The PDK used here is ASAP7 with modified .lib files: the timing, capacitance and power values were changed, while the .lef, .gds and wire RC files are unchanged. All results below are for the modified .lib, and differ from what the original PDK gives.

**src/rtl/gshare_bht.sv**
```systemverilog
// Gshare direction predictor: 2-bit counter PHT indexed by PC ^ speculative global history.
// Lookup is 0-cycle combinational, training/recovery land on the next edge; no backpressure.
module gshare_bht #(
    parameter int PC_WIDTH  = 13,
    parameter int GHR_WIDTH = 8,
    parameter int CNT_WIDTH = 16
) (
    input  logic                 clk,
    input  logic                 rst,
    input  logic                 lookup_valid,
    input  logic [PC_WIDTH-1:0]  lookup_pc,
    input  logic                 btb_hit,
    output logic                 predict_taken,
    output logic [GHR_WIDTH-1:0] lookup_ghr,
    input  logic                 update_valid,
    input  logic [PC_WIDTH-1:0]  update_pc,
    input  logic [GHR_WIDTH-1:0] update_ghr,
    input  logic                 update_taken,
    input  logic                 update_mispredict,
    output logic [CNT_WIDTH-1:0] mispredict_count
);
    localparam int ENTRIES = 1 << GHR_WIDTH;

    logic [1:0]           pht [ENTRIES];
    logic [GHR_WIDTH-1:0] ghr_spec;
    logic [GHR_WIDTH-1:0] idx_l;
    logic [GHR_WIDTH-1:0] idx_u;
    logic [1:0]           cnt_u;
    logic [1:0]           cnt_next;
    logic                 unused_pc_bits;

    // PC bits above the index alias by design.
    assign unused_pc_bits = ^{lookup_pc[PC_WIDTH-1:GHR_WIDTH], update_pc[PC_WIDTH-1:GHR_WIDTH]};

    assign idx_l         = lookup_pc[GHR_WIDTH-1:0] ^ ghr_spec;
    assign idx_u         = update_pc[GHR_WIDTH-1:0] ^ update_ghr;
    assign predict_taken = lookup_valid & btb_hit & pht[idx_l][1];
    assign lookup_ghr    = ghr_spec;

    always_comb begin
        cnt_u    = pht[idx_u];
        cnt_next = cnt_u;
        if (update_taken) begin
            if (cnt_u != 2'b11) cnt_next = cnt_u + 2'b01;
        end else begin
            if (cnt_u != 2'b00) cnt_next = cnt_u - 2'b01;
        end
    end

    always_ff @(posedge clk) begin
        if (rst) begin
            for (int i = 0; i < ENTRIES; i++) pht[i] <= 2'b01;
            ghr_spec         <= '0;
            mispredict_count <= '0;
        end else begin
            if (update_valid) pht[idx_u] <= cnt_next;
            // A mispredict means this cycle's fetch is wrong-path, so restore beats shift.
            if (update_valid && update_mispredict) begin
                ghr_spec         <= {update_ghr[GHR_WIDTH-2:0], update_taken};
                mispredict_count <= mispredict_count + 1'b1;
            end else if (lookup_valid && btb_hit) begin
                ghr_spec <= {ghr_spec[GHR_WIDTH-2:0], predict_taken};
            end
        end
    end
endmodule
```
**config.mk**
```make
export PLATFORM = asap7
export DESIGN_NAME = gshare_bht
export DESIGN_NICKNAME = d
export VERILOG_FILES = /design/src/rtl/gshare_bht.sv
export SDC_FILE = /design/constraint.sdc
export NUM_CORES = 1
export LEC_CHECK = 0
export BC_NLDM_LIB_FILES = /design/modified/asap7sc7p5t_AO_RVT_FF_nldm_211120.lib /design/modified/asap7sc7p5t_INVBUF_RVT_FF_nldm_220122.lib /design/modified/asap7sc7p5t_OA_RVT_FF_nldm_211120.lib /design/modified/asap7sc7p5t_SIMPLE_RVT_FF_nldm_211120.lib /design/modified/asap7sc7p5t_SEQ_RVT_FF_nldm_220123.lib
export BUFFER_PORTS_ARGS = -buffer_cell BUFx2_ASAP7_75t_R
export CORE_ASPECT_RATIO = 0.7
export CORE_MARGIN = 2
export CORE_UTILIZATION = 50
export CORNER = BC
export CTS_BUF_LIST = BUFx8_ASAP7_75t_R
export DETAILED_ROUTE_END_ITERATION = 6
export GPL_ROUTABILITY_DRIVEN = 1
export PLACE_DENSITY = 0.7
export SYNTH_ARGS = -nofsm -noshare
export SYNTH_HDL_FRONTEND = slang
export SYNTH_SLANG_ARGS = --single-unit
export TNS_END_PERCENT = 5
```
**constraint.sdc**
```tcl
# times in ps, capacitances in fF
create_clock -name clk -period 650 [get_ports clk]
set_input_delay 65 -clock clk [delete_from_list [all_inputs] [get_ports clk]]
set_output_delay 65 -clock clk [all_outputs]
set_load 1 [all_outputs]
```
**asap7_excerpts/config.mk**
```make
# Some lines of asap7/config.mk
# A value set with ?= is a default, which the design's own settings replace.
export DONT_USE_CELLS          = *x1p*_ASAP7* *xp*_ASAP7*
export DONT_USE_CELLS          += SDF* ICG*
export PLACE_DENSITY ?= 0.60
export MIN_ROUTING_LAYER       ?= M2
export MIN_CLK_ROUTING_LAYER   ?= M4
export MAX_ROUTING_LAYER       ?= M7
```
**asap7_excerpts/tech.lef**
```lef
# Some lines of asap7/lef/asap7_tech_1x_201209.lef
LAYER M2
  TYPE ROUTING ;
  DIRECTION HORIZONTAL ;
  WIDTH 0.018 ;
  PITCH 0.045 0.036 ;
END M2
LAYER M3
  TYPE ROUTING ;
  DIRECTION VERTICAL ;
  PITCH 0.036 ;
  WIDTH 0.018 ;
END M3
LAYER M4
  TYPE ROUTING ;
  DIRECTION HORIZONTAL ;
  PITCH 0.048 ;
  WIDTH 0.024 ;
END M4
LAYER M5
  TYPE ROUTING ;
  DIRECTION VERTICAL ;
  PITCH 0.048 ;
  WIDTH 0.024 ;
END M5
LAYER M6
  TYPE ROUTING ;
  DIRECTION HORIZONTAL ;
  PITCH 0.064 ;
  WIDTH 0.032 ;
END M6
LAYER M7
  TYPE ROUTING ;
  DIRECTION VERTICAL ;
  PITCH 0.064 ;
  WIDTH 0.032 ;
  TYPE ROUTING ;
  DIRECTION VERTICAL ;
END M7
# Some lines of asap7/lef/asap7sc7p5t_28_R_1x_220121a.lef
SITE asap7sc7p5t
  CLASS CORE ;
  SIZE 0.054 BY 0.270 ;
END asap7sc7p5t
```
**asap7_excerpts/setRC.tcl**
```tcl
# Some lines of asap7/setRC.tcl
# kohm/um and fF/um, for estimates until the routed wires are extracted.
set_layer_rc -layer M2 -resistance 4.62311E-02 -capacitance 1.84542E-01
set_layer_rc -layer M3 -resistance 3.63251E-02 -capacitance 1.53955E-01
set_layer_rc -layer M4 -resistance 2.03083E-02 -capacitance 1.89434E-01
set_layer_rc -layer M5 -resistance 1.93005E-02 -capacitance 1.71593E-01
set_layer_rc -layer M6 -resistance 1.18619E-02 -capacitance 1.76146E-01
set_layer_rc -layer M7 -resistance 1.25311E-02 -capacitance 1.47030E-01
set_wire_rc -signal -resistance 3.23151E-02 -capacitance 1.73323E-01
set_wire_rc -clock -resistance 5.13971E-02 -capacitance 1.44549E-01
```
**asap7_excerpts/modified/cells.lib**
```liberty
/* modified .lib (not the original values) */
/* An excerpt, not the whole library; the values are the modified ones that the flow read. Cells:
   for some kinds of gate, the type with the most instances after synthesis (run 1). It also covers
   part of the worst setup path after layout (run 1). Some of that path's arcs have their delay
   table, with only the index points near the path's slews and loads. Of an arc's conditions, only
   those that set its delay on the path are kept. Further tables are examples, with their first few
   index points only. Units and nominal conditions, the same in each file, are given once. Other
   cells, attributes and tables are omitted. */
/* /design/modified/asap7sc7p5t_AO_RVT_FF_nldm_211120.lib (modified) */
library (asap7sc7p5t_AO_RVT_FF_nldm_211120) {
  delay_model : table_lookup;
  capacitive_load_unit (1,ff);
  leakage_power_unit : "1pW";
  time_unit : "1ps";
  voltage_unit : "1V";
  input_threshold_pct_fall : 50;
  input_threshold_pct_rise : 50;
  nom_voltage : 0.77;
  output_threshold_pct_fall : 50;
  output_threshold_pct_rise : 50;
  slew_lower_threshold_pct_fall : 10;
  slew_lower_threshold_pct_rise : 10;
  slew_upper_threshold_pct_fall : 90;
  slew_upper_threshold_pct_rise : 90;
  lu_table_template (delay_template_7x7_x1) {
    variable_1 : input_net_transition;
    variable_2 : total_output_net_capacitance;
  }
  cell (AO21x1_ASAP7_75t_R) {
    area : 0.08748;
    leakage_power () {
      value : 41.0076;
    }
    pin (Y) {
      direction : output;
      function : "(A1 * A2) + (B)";
    }
    pin (A1) {
      direction : input;
      capacitance : 0.620008;
    }
    pin (A2) {
      direction : input;
      capacitance : 0.634173;
    }
    pin (B) {
      direction : input;
      capacitance : 0.634463;
    }
  }
  cell (AO31x2_ASAP7_75t_R) {
    area : 0.23328;
    pin (Y) {
      direction : output;
      function : "(A1 * A2 * A3) + (B)";
      timing () {
        related_pin : "B";
        timing_sense : positive_unate;
        timing_type : combinational;
        when : "(A1 * A2 * !A3)";
        cell_fall (delay_template_7x7_x1) {
          index_1 ("10, 20, 40");
          index_2 ("1.44, 2.88");
          values ( \
            "17.1241, 19.6002", \
            "20.3244, 22.6902", \
            "24.8108, 27.2745" \
          );
        }
      }
    }
    pin (A1) {
      direction : input;
      capacitance : 1.23661;
    }
    pin (A2) {
      direction : input;
      capacitance : 1.15767;
    }
    pin (A3) {
      direction : input;
      capacitance : 1.1476;
    }
    pin (B) {
      direction : input;
      capacitance : 0.995971;
    }
  }
}
/* /design/modified/asap7sc7p5t_INVBUF_RVT_FF_nldm_220122.lib (modified) */
library (asap7sc7p5t_INVBUF_RVT_FF_nldm_211120) {
  lu_table_template (delay_template_7x7_x1) {
    variable_1 : input_net_transition;
    variable_2 : total_output_net_capacitance;
  }
  cell (BUFx2_ASAP7_75t_R) {
    area : 0.0729;
    leakage_power () {
      value : 34.7914;
    }
    pin (Y) {
      direction : output;
      function : "A";
      timing () {
        related_pin : "A";
        timing_sense : positive_unate;
        timing_type : combinational;
        cell_fall (delay_template_7x7_x1) {
          index_1 ("5, 10");
          index_2 ("1.44, 2.88");
          values ( \
            "13.9309, 16.2297", \
            "15.6343, 17.9349" \
          );
        }
      }
    }
    pin (A) {
      direction : input;
      capacitance : 0.68668;
    }
  }
  cell (INVx1_ASAP7_75t_R) {
    area : 0.04374;
    leakage_power () {
      value : 17.9389;
    }
    pin (Y) {
      direction : output;
      function : "!A";
      timing () {
        related_pin : "A";
        timing_sense : negative_unate;
        timing_type : combinational;
        cell_rise (delay_template_7x7_x1) {
          index_1 ("5, 10, 20");
          index_2 ("0.72, 1.44, 2.88");
          values ( \
            "7.72209, 10.6583, 16.4079", \
            "9.9196, 13.1586, 18.8823", \
            "13.0295, 17.3319, 24.1115" \
          );
        }
      }
    }
    pin (A) {
      direction : input;
      capacitance : 1.00506;
    }
  }
}
/* /design/modified/asap7sc7p5t_OA_RVT_FF_nldm_211120.lib (modified) */
library (asap7sc7p5t_OA_RVT_FF_nldm_211120) {
  lu_table_template (delay_template_7x7_x1) {
    variable_1 : input_net_transition;
    variable_2 : total_output_net_capacitance;
  }
  power_lut_template (power_template_7x7_x1) {
    variable_1 : input_transition_time;
    variable_2 : total_output_net_capacitance;
  }
  cell (OA211x2_ASAP7_75t_R) {
    area : 0.11664;
    pin (Y) {
      direction : output;
      function : "(A1 * B * C) + (A2 * B * C)";
      timing () {
        related_pin : "B";
        timing_sense : positive_unate;
        timing_type : combinational;
        when : "(A1 * A2 * C)";
        cell_fall (delay_template_7x7_x1) {
          index_1 ("5, 10, 20");
          index_2 ("1.44, 2.88, 5.76");
          values ( \
            "25.5709, 28.4498, 33.0229", \
            "27.1545, 30.0301, 34.6137", \
            "30.2822, 33.1619, 37.7473" \
          );
        }
      }
    }
    pin (A1) {
      direction : input;
      capacitance : 0.665634;
    }
    pin (A2) {
      direction : input;
      capacitance : 0.701615;
    }
    pin (B) {
      direction : input;
      capacitance : 0.537531;
    }
    pin (C) {
      direction : input;
      capacitance : 0.550131;
    }
  }
  cell (OA21x2_ASAP7_75t_R) {
    area : 0.10206;
    leakage_power () {
      value : 100.634;
    }
    pin (Y) {
      direction : output;
      function : "(A1 * B) + (A2 * B)";
      internal_power () {
        related_pin : "B";
        when : "(!A1 * A2)";
        rise_power (power_template_7x7_x1) {
          index_1 ("5, 10, 20");
          index_2 ("1.44, 2.88, 5.76");
          values ( \
            "0.236577, 0.247525, 0.259725", \
            "0.230148, 0.24037, 0.253219", \
            "0.224966, 0.232281, 0.236787" \
          );
        }
      }
    }
    pin (A1) {
      direction : input;
      capacitance : 0.760579;
    }
    pin (A2) {
      direction : input;
      capacitance : 0.797643;
    }
    pin (B) {
      direction : input;
      capacitance : 0.782675;
    }
  }
}
/* /design/modified/asap7sc7p5t_SIMPLE_RVT_FF_nldm_211120.lib (modified) */
library (asap7sc7p5t_SIMPLE_RVT_FF_nldm_250407) {
  lu_table_template (delay_template_7x7) {
    variable_1 : input_net_transition;
    variable_2 : total_output_net_capacitance;
  }
  power_lut_template (power_template_7x7) {
    variable_1 : input_transition_time;
    variable_2 : total_output_net_capacitance;
  }
  cell (AND2x2_ASAP7_75t_R) {
    area : 0.08748;
    cell_leakage_power : 48.4364;
    leakage_power () {
      value : 48.4364;
    }
    pin (Y) {
      direction : output;
      function : "(A * B)";
    }
    pin (A) {
      direction : input;
      capacitance : 0.559872;
    }
    pin (B) {
      direction : input;
      capacitance : 0.571241;
    }
  }
  cell (AND4x1_ASAP7_75t_R) {
    area : 0.10206;
    pin (Y) {
      direction : output;
      function : "(A * B * C * D)";
      timing () {
        related_pin : "B";
        timing_sense : positive_unate;
        timing_type : combinational;
        cell_fall (delay_template_7x7) {
          index_1 ("10, 20");
          index_2 ("1.44, 2.88, 5.76");
          values ( \
            "19.1139, 23.7187, 32.5544", \
            "22.747, 27.399, 36.2542" \
          );
        }
      }
    }
    pin (A) {
      direction : input;
      capacitance : 0.651014;
    }
    pin (B) {
      direction : input;
      capacitance : 0.60772;
    }
    pin (C) {
      direction : input;
      capacitance : 0.60599;
    }
    pin (D) {
      direction : input;
      capacitance : 0.623755;
    }
  }
  cell (MAJx2_ASAP7_75t_R) {
    area : 0.13122;
    cell_leakage_power : 99.2873;
    leakage_power () {
      value : 99.2873;
    }
    pin (Y) {
      direction : output;
      function : "(A * B) + (A * C) + (B * C)";
      timing () {
        related_pin : "A";
        timing_sense : positive_unate;
        timing_type : combinational;
        cell_rise (delay_template_7x7) {
          index_1 ("5, 10");
          index_2 ("1.44, 2.88");
          values ( \
            "23.779, 27.458", \
            "25.8457, 29.519" \
          );
        }
      }
    }
    pin (A) {
      direction : input;
      capacitance : 0.706295;
    }
    pin (B) {
      direction : input;
      capacitance : 1.33825;
    }
    pin (C) {
      direction : input;
      capacitance : 1.15245;
    }
  }
  cell (NAND2x1_ASAP7_75t_R) {
    area : 0.08748;
    cell_leakage_power : 47.4648;
    leakage_power () {
      value : 47.4648;
    }
    pin (Y) {
      direction : output;
      function : "(!A) + (!B)";
      timing () {
        related_pin : "A";
        timing_sense : negative_unate;
        timing_type : combinational;
        cell_rise (delay_template_7x7) {
          index_1 ("5, 10, 20");
          index_2 ("0.72, 1.44");
          values ( \
            "8.29779, 10.4402", \
            "10.0516, 12.2068", \
            "13.1549, 15.7193" \
          );
        }
      }
      internal_power () {
        related_pin : "B";
        rise_power (power_template_7x7) {
          index_1 ("5, 10");
          index_2 ("0.72, 1.44");
          values ( \
            "0.3341, 0.365279", \
            "0.304719, 0.33177" \
          );
        }
      }
    }
    pin (A) {
      direction : input;
      capacitance : 1.57531;
    }
    pin (B) {
      direction : input;
      capacitance : 1.5776;
    }
  }
  cell (NOR2x1_ASAP7_75t_R) {
    area : 0.08748;
    cell_leakage_power : 19.2666;
    leakage_power () {
      value : 19.2666;
    }
    pin (Y) {
      direction : output;
      function : "(!A * !B)";
      timing () {
        related_pin : "A";
        timing_sense : negative_unate;
        timing_type : combinational;
        cell_rise (delay_template_7x7) {
          index_1 ("5, 10");
          index_2 ("0.72, 1.44");
          values ( \
            "7.68816, 9.82867", \
            "9.06912, 11.278" \
          );
        }
      }
    }
    pin (A) {
      direction : input;
      capacitance : 1.45985;
    }
    pin (B) {
      direction : input;
      capacitance : 1.47961;
    }
  }
  cell (OR3x1_ASAP7_75t_R) {
    area : 0.08748;
    cell_leakage_power : 41.4998;
    leakage_power () {
      value : 41.4998;
    }
    pin (Y) {
      direction : output;
      function : "(A) + (B) + (C)";
      timing () {
        related_pin : "C";
        timing_sense : positive_unate;
        timing_type : combinational;
        cell_fall (delay_template_7x7) {
          index_1 ("5, 10, 20");
          index_2 ("0.72, 1.44");
          values ( \
            "17.7733, 20.0837", \
            "18.5693, 20.8787", \
            "20.1017, 22.4006" \
          );
        }
      }
    }
    pin (A) {
      direction : input;
      capacitance : 0.732138;
    }
    pin (B) {
      direction : input;
      capacitance : 0.686769;
    }
    pin (C) {
      direction : input;
      capacitance : 0.72382;
    }
  }
  cell (XNOR2x2_ASAP7_75t_R) {
    area : 0.16038;
    cell_leakage_power : 78.7262;
    leakage_power () {
      value : 78.7262;
    }
    pin (Y) {
      direction : output;
      function : "(A * B) + (!A * !B)";
      timing () {
        related_pin : "A";
        timing_sense : negative_unate;
        timing_type : combinational;
        when : "!B";
        cell_fall (delay_template_7x7) {
          index_1 ("40, 80, 160");
          index_2 ("23.04, 46.08");
          values ( \
            "82.5249, 119.847", \
            "88.7181, 126.016", \
            "96.9628, 134.263" \
          );
        }
      }
    }
    pin (A) {
      direction : input;
      capacitance : 1.04977;
    }
    pin (B) {
      direction : input;
      capacitance : 0.98391;
    }
  }
}
/* /design/modified/asap7sc7p5t_SEQ_RVT_FF_nldm_220123.lib (modified) */
library (asap7sc7p5t_SEQ_RVT_FF_nldm_220123) {
  lu_table_template (delay_template_7x7) {
    variable_1 : input_net_transition;
    variable_2 : total_output_net_capacitance;
  }
  power_lut_template (passive_power_template_7x1) {
    variable_1 : input_transition_time;
  }
  cell (DFFHQNx1_ASAP7_75t_R) {
    area : 0.2916;
    leakage_power () {
      value : 72.335;
    }
    pin (QN) {
      direction : output;
      function : "IQN";
      timing () {
        related_pin : "CLK";
        timing_sense : non_unate;
        timing_type : rising_edge;
        cell_rise (delay_template_7x7) {
          index_1 ("10, 20");
          index_2 ("2.88, 5.76, 11.52");
          values ( \
            "70.0748, 84.6028, 109.997", \
            "74.2064, 88.7042, 114.076" \
          );
        }
      }
    }
    pin (CLK) {
      direction : input;
      capacitance : 0.51679;
      internal_power () {
        when : "(!D * !QN)";
        fall_power (passive_power_template_7x1) {
          index_1 ("5, 10");
          values ( \
            "0.773734, 0.767489" \
          );
        }
      }
    }
    pin (D) {
      direction : input;
      capacitance : 0.615136;
    }
    ff (IQN,IQNN) {
      clocked_on : "CLK";
      next_state : "!D";
    }
  }
}
```
# results with the modified .lib
# Use of the excerpt's cells after synthesis (run 1)
synth_cells_by_type:
  columns: ["cell_type", "n", "area_um2"]
  rows:
  - ["OA21x2", 538, 54.908]
  - ["DFFHQNx1", 536, 156.298]
  - ["NAND2x1", 407, 35.604]
  - ["INVx1", 369, 16.140]
  - ["AO21x1", 361, 31.580]
  - ["AND2x2", 281, 24.582]
  - ["BUFx2", 236, 17.204]
  - ["OR3x1", 186, 16.271]
  - ["OA211x2", 167, 19.479]
  - ["XNOR2x2", 20, 3.208]
  - ["AND4x1", 9, 0.919]
  - ["NOR2x1", 8, 0.700]
  - ["MAJx2", 2, 0.262]
  - ["AO31x2", 1, 0.233]
  - ["types not in the excerpt (20)", 635, 82.158]
  - ["all cells", 3756, 459.547]

# Cell delays on the worst setup path of the routed design (run 1)
# Extracted parasitics: loads include the wires, and delays are computed at the effective capacitance, not at the whole load.
layout_path_start:
  path_type: "register to output"
  launch_clock_arrival_ps: 78.3
layout_arcs:
  columns: ["cell_type", "arc", "edge_in_out", "input_wire_delay_ps", "input_slew_ps", "load_fF", "arc_delay_ps", "out_arrival_ps"]
  rows:
  - ["DFFHQNx1", "CLK to QN", "rise to rise", 0.0, 14.2, 3.05, 72.6, 150.9]
  - ["XNOR2x2", "A to Y", "rise to fall", 0.2, 43.0, 26.87, 86.0, 237.0]
  - ["BUFx3", "A to Y", "fall to fall", 7.4, 108.4, 38.24, 56.0, 300.4]
  - ["OA211x2", "A2 to Y", "fall to fall", 16.5, 92.9, 1.14, 42.0, 358.9]
  - ["OR3x1", "C to Y", "fall to fall", 0.2, 13.3, 0.95, 19.8, 378.8]
  - ["OA211x2", "B to Y", "fall to fall", 0.1, 11.7, 1.47, 27.7, 406.6]
  - ["OR4x1", "C to Y", "fall to fall", 0.3, 13.7, 2.33, 28.9, 435.8]
  - ["AND4x1", "B to Y", "fall to fall", 0.5, 17.9, 2.69, 25.6, 461.9]
  - ["AO22x1", "B2 to Y", "fall to fall", 0.9, 21.8, 1.06, 24.7, 487.5]
  - ["AO31x2", "B to Y", "fall to fall", 0.1, 10.6, 2.09, 18.3, 505.8]
  - ["BUFx2", "A to Y", "fall to fall", 0.3, 9.5, 1.40, 15.3, 521.5]
layout_path_end:
  t_arrival_ps: 521.7
  required_ps: 585.0
  path_slack_ps: 63.3

# results with the modified .lib
==> results.md, run 1 <==
* Status: complete, no violations
* Initial Utilization at 0.506
* PD cells at ~6900 nW/um^2
* Syn Area/Cell at around 0.12 um^2
* Clock buffer depth at 3
* DR pass1 iterations at 4
* Reg-to-reg startpoint: lookup_ghr[0]
* Diodes inserted at 0
* Leakage at slightly above 200 nW
* M2 WL at 4.82 mm
* Setup TNS Final at 0 ps
* Clock sinks at 536
* WL M3 at between 5 and 6 mm
* Clock Pin Slew Worst Setup and Hold Paths at around 14 ps
* DRC viols at 0
* Commonest non-fill, non-tap cells in the layout: OA21x2, DFFHQNx1, NAND2x1
* Skew-Pair Late Insertion Delay at around 79 ps
* Number of global-route vias before repair at roughly 29000
* Synth Net Count at about 3800
* First-pass GRT wire length at 17.8 mm
* Fin. max-slew vios at 0
* CTS Hold Bufs at 0
* Post-synthesis register bit count at between 500 and 600
* Area delta synth->final at 1.22%
* Endpoints failing setup at 0
* GRT overflow at 0
* Fmax at between 1500 and 2000 MHz
* Slew @ Worst Pin at 315 ps
* Core area at between 900 and 1000 um^2
* H-tree depth at 2
* Sequential share of the synthesized area at 0.340
* GPL Wtd Cong at just under 0.6
* Yosys top cell by area: DFFHQNx1
* Avg Vias per Cell at 8.88
* Mapped Area at approximately 460 um^2
* Clock Skew at roughly 8.5 ps
* Setup CP Type: flop to output port
* Drt initial violations at just over 800
* Share of cells above drive strength 1 at 0.340
* M4 WL at roughly 1.8 mm
* R2R depth at 10
* Largest net degree at the start of global routing at 129
* Vias after detailed routing at between 30000 and 40000
* Startpoint types: flop
* RSZ-0062 raised after global routing: no
* MaxCap Viol Count at 0
* Crit path DAT at ~520 ps
* Worst slew margin at 0.0157
* Total length of routed wires at 12.6 mm
* Commonest non-fill, non-tap cell in the layout: OA21x2
* Chip width at around 40 um
* CTS buffer count at 53
* Worst setup path startpoint: lookup_ghr[0]
* Final ANT Viol Nets at 0
* R2R Path End: lookup_ghr[0]
* Final Instance Count excl. Fillers at about 3900
* Ys Warns at 1
* HP Class: input pin to flop
* CTS tree: built
* Detail Placement HPWL at between 7 and 8 mm
* I/O pin count at 66
* FP Rows at 93
* Peak VDD IR at between 3000 and 4000 uV
* Crit path to: predict_taken
* Die Ht at 29.4 um
* Synth Instances at roughly 3800
* Setup slack, reg-to-reg at approximately 200 ps
* Routed length per instance at around 3.2 um
* Die Area at ~1200 um^2
* Period utilization at 0.903
* Critical path fanouts, max at 29
* Required @ worst endpoint at between 500 and 600 ps
* Post-layout nets at 3665
* Tmin final at 587 ps
* Hold path start: update_taken
* Cells after DPL at approximately 3800
* Fill cells at ~4800
* Hold Vio Cnt, Final at 0
* Post-CTS Resized at 0
* Top cells by area, synth: DFFHQNx1, OA21x2, NAND2x1
* IO buf count at 55
* Netlist cell types at 34
* Synth top area share at 0.340
* Crit end category: output port
* Root buf cell: BUFx8
* Gr usage total at 0.122
* Post-CTS Repair Setup Buffers at 0
-- per-layer routing --
| metal | GRT usage | vias to the layer above | share of wire |
|---|---|---|---|
| M1 | - | 12500 | - |
| M2 | 0.310 | 19300 | 0.38 |
| M3 | 0.231 | 2659 | 0.45 |
| M4 | 0.0385 | 214 | 0.15 |
| M5 | 0.0174 | 4 | 0.021 |
| M6 | 0 | 0 | 0 |
| M7 | 0 | - | 0 |
-- power breakdown --
group	total (mW)	internal [mW]	switching (mW)	leakage, nW
sequential	1.33	1.32	0.00716	37.4
clock	0.949	0.459	0.490	3.88
combinational	0.908	0.353	0.555	165
total	3.19	2.14	1.05	207
-- final cells by class --
class / instances / area [um^2] / area share
clock inverter: 46 / 2.30 / 0.00495
tap: 233 / 6.79 / 0.0146
timing repair buffer: 128 / 12.9 / 0.0278
multi-input combinational: 2536 / 261 / 0.562
sequential: 536 / 156 / 0.336
clock buffer: 54 / 9.45 / 0.0203
inverter: 369 / 16.2 / 0.0348
-- cells by family after synthesis --
kind of cell	share of synthesized area
compound gates	0.319
fa+ha+maj	0.000571
simple gates	0.236
xor+xnor	0.0130
buf+inv	0.0916
flops	0.340
-- per-stage QoR --
| stage | util | hold slack [ps] | setup WS (ps) | area [um^2] | power [mW] |
|---|---|---|---|---|---|
| after floorplan | - | 63.6 | 217 | 460 | 2.20 |
| after global placement | 0.499 | 64.9 | 82.7 | 453 | 2.27 |
| after detailed placement | 0.499 | 65.4 | 84.0 | 453 | 2.27 |
| after CTS | 0.512 | 4.09 | 70.8 | 465 | 3.17 |
| after global routing | 0.512 | 3.99 | 55.4 | 465 | 3.24 |
| final | 0.512 | 10.6 | 63.3 | 465 | 3.19 |
-- worst max-delay path: stages, from the launching register on --
cell	delay, ps
DFFHQNx1	73
XNOR2x2	86
BUFx3	56
OA211x2	42
OR3x1	20
OA211x2	28
OR4x1	29
AND4x1	26
AO22x1	25
AO31x2	18
BUFx2	15
-- sequential cells by signal (all words and copies together) (netlist names) --
name              flops
pht                 512
mispredict_count     16
lookup_ghr            8
-- worst min-delay path by stage --
stage / end / slack, ps / cells after the start
after floorplan: pht[104][0] / 64 / 2
after global placement: pht[61][0] / 65 / 2
after detailed placement: pht[149][0] / 65 / 2
after CTS: lookup_ghr[0] / 4 / 3
after global routing: lookup_ghr[0] / 4 / 3
final: lookup_ghr[0] / 11 / 3
-- synth_stat cells (all sizes together) --
library cell	instances
AND2	282
DFFHQN	536
BUF	315
OAI22	107
NAND3	136
OA211	167
AO22	14
OR4	41
AO31	1
AO21	361
AND5	2
OA21	538
AO32	5
AND4	9
OAI21	186
AO221	2
NAND2	410
AND3	17
OR3	186
INV	369
OR5	2
XNOR2	22
MAJ	2
OR2	21
XOR2	15
NOR2	8
AOI22	2
Power figures use the tool's default switching activity.
==> run 2, diff against run 1 <==
ABC_AREA = 1   (was default)
# results with the modified .lib
==> run 2 against run 1 <==
Clock skew rose by 0.54 ps. Worst hold slack got worse by 2.6 ps. Global-route usage rose by 0.51 points. Count of clock-buffer cells in the layout fell by 1. Register-to-register slack got worse by 16 ps. Clock power fell by 4.5%. Non-clock buffer count rose by 71.
==> results.md, run 2 <==
* Die Area at 1340 um^2 (+13%)
* HP Class: input pin to flop
* Status: complete, no violations
* Worst slew margin at 0.229 (+0.213)
* Final ANT Viol Nets at 0 (unchanged)
* CTS buffer count at 51 (-3.8%)
* Post-synthesis register bit count at 536 (unchanged)
* Chip width at 42.9 um (+6.5%)
* Largest family of logic cells by synthesized area: compound AO/OA/AOI/OAI gates
* Vias after detailed routing at 40300 (+16%)
* Synth Net Count at 4326 (+14%)
* Fin. max-slew vios at 0 (unchanged)
* Detail Placement HPWL at 9.09 mm (+22%)
* Simple-Gate Fraction of Synth Area at 0.183 (-0.0531)
* Sw frac at 0.343 (+0.0134)
* Syn Area/Cell at 0.123 um^2 (+0.82%)
* Total area of sequential cells at 156 um^2 (unchanged)
* NetSw at 1.04 mW (-1.2%)
* Leakage at 181 nW (-12%)
* IO buf count at 55 (unchanged)
* Hold Vio Cnt, Final at 0 (unchanged)
* Design Power at 3.03 mW (-5.1%)
* Yosys top cell by area: DFFHQNx1
* Netlist cell types at 26 (-24%)
* PD cells at 5710 nW/um^2 (-17%)
* Tmin final at 596 ps (+8.87 ps)
* Root buf cell: BUFx8
* Total length of routed wires at 14.5 mm (+15%)
* Synth async-reset ratio at 0 (unchanged)
* Fin util at 0.506 (-0.00589)
* Peak VDD IR at 2380 uV (-37%)
* Synth top area share at 0.296 (-0.0444)
* Top cells by area, synth: DFFHQNx1, AOI21x1, OAI21x1
* Setup slack after layout at 54.5 ps (-8.87 ps)
* Ys Warns at 1 (unchanged)
* Setup CP Type: flop to output port
* Post-CTS Resized at 0 (unchanged)
* CTS tree: built
* GPL Wtd Cong at 0.599 (+2.5%)
* Period utilization at 0.916 (+0.0136)
* GRT overflow at 0 (unchanged)
* Skew-Pair Late Insertion Delay at 80 ps (about the same)
* MaxCap Viol Count at 0 (unchanged)
* Drt initial violations at 496 (-39%)
* Multi-input logic area at 319 um^2 (+22%)
* Initial Utilization at 0.505 (-0.000925)
* Critical path fanouts, max at 38 (+31%)
* DRC viols at 0 (unchanged)
* Post-synthesis compound-gate area fraction at 0.415 (+0.0958)
* RSZ-0062 raised after global routing: no
* Largest net degree at the start of global routing at 115 (-11%)
* Post-synthesis xor/xnor area fraction at 0.00455 (-0.00842)
* Clock sinks at 536 (unchanged)
* Power share of the sequential group at 0.438 (+0.020)
* Largest Register: pht
* Diodes inserted at 0 (unchanged)
* Clock Skew at 9.06 ps (+0.544 ps)
* First-pass GRT wire length at 21.3 mm (+20%)
* M2 WL at 5.29 mm (+9.6%)
* FP Rows at 100 (+7.5%)
* Primary FF master, synth: DFFHQNx1
* Area delta synth->final at 0.237%
* Share of cells above drive strength 1 at 0.134 (-0.206)
* Hold Crit Depth at 3 (unchanged)
* Crit-path cells: OR2x4, NAND2x2, BUFx3, AOI21x1, NAND2x1, AOI21x1, OAI21x1, AOI21x1, OAI21x1, AOI21x1, OAI21x1, AOI21x1, BUFx2
* Crit path DAT at 531 ps (+9 ps)
* I/O pin count at 66 (unchanged)
* Fmax at 1680 MHz (-1.5%)
* Startpoint types: flop
* Gr usage total at 0.127 (+0.00506)
* Clk pwr share at 0.299 (about the same)
* Post-layout nets at 4207 (+15%)
* Synth top cells by count: AOI21x1, OAI21x1, DFFHQNx1, INVx1, AND3x1
* H-tree depth at 2 (unchanged)
* Count leader, synth: AOI21x1
* Slew @ Worst Pin at 247 ps (-68.1 ps)
* Commonest non-fill, non-tap cells in the layout: AOI21x1, OAI21x1, DFFHQNx1
* Setup TNS Final at 0 ps (unchanged)
* Core area at 1050 um^2 (+15%)
* Worst path slowest cell: DFFHQNx1
* Post-CTS Repair Setup Buffers at 0 (unchanged)
* Max layer used: M6
* Die Ht at 31.2 um (+6.3%)
* Crit end category: output port
* Avg Vias per Cell at 9.04 (+1.9%)
* WL M3 at 6.64 mm (+18%)
* Required @ worst endpoint at 585 ps (about the same)
* Fill cells at 5361 (+13%)
* DR pass1 iterations at 4 (unchanged)
* Adder-Cell Fraction of Synth Area at 0 (-0.000571)
* R2R depth at 14 (+4)
* Commonest non-fill, non-tap cell in the layout: AOI21x1
* Number of global-route vias before repair at 34600 (+21%)
* Most frequent CP cell: AOI21x1
* Routed length per instance at 3.25 um (+1.1%)
* Pre-CTS setup slack at 81.6 ps (-2.42 ps)
* Endpoints failing setup at 0 (unchanged)
* Clock Pin Slew Worst Setup and Hold Paths at 15 ps (about the same)
* CP peak stage delay at 101 ps (+15 ps)
* Clock buffer depth at 3 (unchanged)
* Sequential share of the synthesized area at 0.296 (-0.0444)
* Largest register FFs at 512 (unchanged)
* Combinational share of power at 0.263 (-0.022)
* Mapped Area at 529 um^2 (+15%)
* Internal power at 1.99 mW (-7.0%)
* Synth Instances at 4285 (+14%)
* M4 WL at 2.28 mm (+25%)
## run 2: cell count changes in the layout (fill, tap and decap cells not counted), moves of 39 or more
cell     delta
AO21x1    -269
OAI21x1   +462
BUFx3      +39
AOI21x1  +1154
OA211x2   -167
AND3x1    +283
NAND3x1   -136
NOR2x1    +190
OAI22x1   -107
NAND2x1   -304
OA21x2    -529
## run 2: timing repair
action,4_1_cts,5_1_grt
hold buffers,2,0
hold endpoints to repair,1,0
endpoints found under the setup margin,0,0
## run 2: layout make-up
type / count / area share
multi-input cells: 3019 / 0.602
well taps: 251 / 0.0138
repair buffers: 199 / 0.0388
flip-flops and latches: 536 / 0.295
inverters: 359 / 0.0302
clock buffers: 53 / 0.0175
clock inverters: 34 / 0.00289
## run 2: worst paths after layout
kind | start | endpoint | slack, ps
worst max register to register | lookup_ghr[0] | lookup_ghr[0] | 188
worst max-delay path | lookup_ghr[0] | predict_taken | 54
worst min-delay path | update_ghr[2] | lookup_ghr[3] | 8
worst min register to register | pht[55][1] | pht[55][1] | 69
## run 2: logic make-up (layout without fill, tap and decap cells)
kind of cell | count (synthesis) | in the layout
AOI/OAI and AO/OA | 1903 | 1903
and+or+nand+nor | 1101 | 1101
buffers and inverters | 730 | 645
DFF | 536 | 536
xor gates and xnor gates | 15 | 15
## run 2: critical path: cells and delay by family, from the launching register on
family,cells,cell delay [ps]
and+or+nand+nor,3,136
AOI/OAI and AO/OA,8,129
DFF,1,101
buffers and inverters,2,64
## run 2: power by group through the flow
stage / clock, mW / combinational [mW] / sequential, mW
2_1_floorplan: 0 / 0.773 / 1.37
3_3_place_gp: 0 / 0.780 / 1.37
3_5_place_dp: 0 / 0.781 / 1.37
4_1_cts: 0.903 / 0.782 / 1.33
5_1_grt: 0.943 / 0.811 / 1.32
6_report: 0.906 / 0.797 / 1.32
## run 2: stage by stage
stage               area, um^2  instances  hold slack, ps
floorplan                  529       4285            64.6
global placement           519       4362            67.0
detailed placement         519       4362            67.0
CTS                        530       4451           0.665
global route               530       4451            1.03
finish                     530       4451            8.00
## run 2: per-layer routing
layer | vias to the layer above | global-route usage
M1 | 14400 | -
M2 | 22500 | 0.314
M3 | 3190 | 0.244
M4 | 240 | 0.0466
M5 | 2 | 0.0167
M6 | 0 | 0
M7 | - | 0
==> run 3, diff against run 2 <==
ABC_AREA = default   (was 1)
BUFFER_PORTS_ARGS = default   (was -buffer_cell BUFx2_ASAP7_75t_R)
DONT_BUFFER_PORTS = 1   (was default)
# results with the modified .lib
==> run 3 against run 2 <==
The flow now finishes with violations (slew limit, setup timing). Clock power grew 2.5%. Setup slack worse by 100 ps. Total power up 4.8%. Via count down 15%. Clock skew is 1.0 ps higher. Global-route usage fell by 0.61 points. Combinational power grew 14%. Die area decreased by 12%. Critical endpoint is now pht[86][1].
==> results.md, run 3 (synthesis gave the netlist of run 1 again) <==
* DR pass1 iterations at 7 (+3)
* CTS buffer count at 53 (+3.9%)
* GPL Wtd Cong at 0.586 (-2.2%)
* Hold_ws at 8.87 ps (+0.870 ps)
* Fill cells at 4604 (-14%)
* Die Ht at 29.4 um (-5.9%)
* Final instance area at 462 um^2 (-13%)
* Root buf cell: BUFx8
* Skew-Pair Late Insertion Delay at 81 ps (about the same)
* Hold Vio Cnt, Final at 0 (unchanged)
* M4 WL at 1.80 mm (-21%)
* Sw frac at 0.329 (-0.0149)
* Gr usage total at 0.121 (-0.00609)
* First-pass GRT wire length at 17.7 mm (-17%)
* HP Class: input pin to flop
* Design Power at 3.17 mW (+4.8%)
* Power share of the sequential group at 0.420 (-0.018)
* Die Area at 1180 um^2 (-12%)
* Tmin final at 700 ps (+105 ps)
* Setup slack, reg-to-reg at 185 ps (-2 ps)
* Detail Placement HPWL at 7.28 mm (-20%)
* Crit end category: flop
* DRC viols at 0 (unchanged)
* Period utilization at 1.08 (+0.161)
* Crit path DAT at 766 ps (+236 ps)
* Core area at 908 um^2 (-13%)
* Peak VDD IR at 3220 uV (+35%)
* MaxCap Viol Count at 0 (unchanged)
* Largest net degree at the start of global routing at 278 (+140%)
* Vias after detailed routing at 34000 (-15%)
* Largest Register: pht
* Largest register FFs at 512 (unchanged)
* Leakage at 205 nW (+13%)
* Commonest non-fill, non-tap cells in the layout: OA21x2, DFFHQNx1, NAND2x1
* Setup CP Type: input pin to flop
* Crit path to: pht[86][1]
* Internal power at 2.13 mW (+7.2%)
* Post-layout nets at 3616 (-14%)
* Clock buffer depth at 3 (unchanged)
* Clk pwr share at 0.293 (-0.006)
* M2 WL at 4.68 mm (-11%)
* CTS tree: built
* Final ANT Viol Nets at 0 (unchanged)
* Critical path fanouts, max at 144 (+280%)
* NetSw at 1.04 mW (+0.28%)
* Setup TNS Final at -6334 ps (-6334 ps)
* Clock Skew at 10.1 ps (+1.01 ps)
* Area delta synth->final at 0.428%
* Drt initial violations at 728 (+47%)
* R2R depth at 11 (-3)
* Share of cells above drive strength 1 at 0.330 (+0.196)
* Status: finished with violations
* Worst slew margin at -2.23 (-2.46)
* Clock sinks at 536 (unchanged)
* Initial Utilization at 0.506 (+0.000925)
* Fmax at 1430 MHz (-15%)
* Worst setup path startpoint: rst
* Reg-to-reg startpoint: lookup_ghr[0]
* I/O pin count at 66 (unchanged)
* Fin. max-slew vios at 134 (+134)
* Required @ worst endpoint at 716 ps (+131 ps)
* WL M3 at 5.58 mm (-16%)
* Post-DP Area at 449 um^2 (-14%)
* H-tree depth at 2 (unchanged)
* Clock Pin Slew Worst Setup and Hold Paths at 14 ps (about the same)
* Chip width at 40.2 um (-6.1%)
* Slew @ Worst Pin at 1033 ps (+786 ps)
* RSZ-0062 raised after global routing: yes
* GRT overflow at 0 (unchanged)
* Routed length per instance at 3.22 um (-0.84%)
* R2R Path End: lookup_ghr[0]
* PD cells at 6880 nW/um^2 (+20%)
* Number of global-route vias before repair at 28900 (-17%)
* Total length of routed wires at 12.4 mm (-14%)
* Commonest non-fill, non-tap cell in the layout: OA21x2
* FP Rows at 93 (-7.0%)
* Avg Vias per Cell at 8.85 (-2.1%)
* Startpoint types: input pin
* Failing checks: slew limit, setup timing
* Endpoints failing setup at 370 (+370)
* Setup slack after layout at -50.5 ps (-105 ps)
* Combinational share of power at 0.287 (+0.024)
* Diodes inserted at 0 (unchanged)
* IO buf count at 0 (-100%)
## run 3: cell types whose count changed in the layout (fill, tap and decap cells not counted), moves of 107 or more
cell	before	now
AND3x1	300	17
AO21x1	92	361
AOI21x1	1154	0
NAND2x1	103	407
NAND3x1	0	136
NOR2x1	198	8
OA211x2	0	167
OA21x2	9	538
OAI21x1	648	186
OAI22x1	0	107
## run 3: metal layers
metal  global-route usage  share of wire  vias up
M1                      -              -    12400
M3                  0.232           0.45     2679
M6                      0        0.00065        0
M7                      0              0        -
M2                  0.298           0.38    18700
M4                 0.0408           0.15      248
M5                 0.0210          0.027        4
## run 3: per-stage QoR
step	setup slack [ps]	utilization	instances
2_1_floorplan	217	-	3756
3_3_place_gp	77.8	0.494	3742
3_5_place_dp	76.2	0.494	3742
4_1_cts	73.3	0.507	3843
5_1_grt	-20.6	0.508	3845
6_report	-50.5	0.508	3845
## run 3: area by class of cell
class                   instances  area (um^2)  area share
inverters                     369         16.2      0.0351
well taps                     233         6.79      0.0147
clock inverters                39         1.98     0.00430
multi-input cells            2536          261       0.566
flip-flops and latches        536          156       0.339
clock buffers                  53         9.27      0.0201
repair buffers                 79         9.72      0.0211
## run 3: power by group through the flow
stage / combinational, mW / sequential, mW / clock (mW)
2_1_floorplan: 0.822 / 1.38 / 0
3_3_place_gp: 0.871 / 1.38 / 0
3_5_place_dp: 0.871 / 1.38 / 0
4_1_cts: 0.874 / 1.33 / 0.926
5_1_grt: 0.927 / 1.33 / 0.966
6_report: 0.912 / 1.33 / 0.929
## run 3: critical path: stages
cell     delay (ps)
BUFx24           21
BUFx24           44
INVx5            65
AND2x2           50
AND3x1           54
AND2x2           83
BUFx3            40
NAND2x1          17
INVx1            25
AO21x1           17
OA21x2           17
## run 3: worst min path at each step
stage,from,to,slack [ps],cells after the start
after floorplan,pht[104][0],pht[104][0],64,2
after global placement,pht[16][0],pht[16][0],65,2
after detailed placement,pht[44][0],pht[44][0],65,2
after CTS,update_ghr[4],lookup_ghr[5],2,3
after global routing,update_ghr[1],lookup_ghr[2],5,3
final,update_ghr[1],lookup_ghr[2],9,3
## run 3: what timing repair did
| item | 4_1_cts | 5_1_grt |
|---|---|---|
| endpoints found under the setup margin | 0 | 149 |
| hold buffers | 9 | 0 |
| endpoints found under the hold margin | 8 | 0 |
| resized for setup | 0 | 8 |
| setup buffers | 0 | 0 |
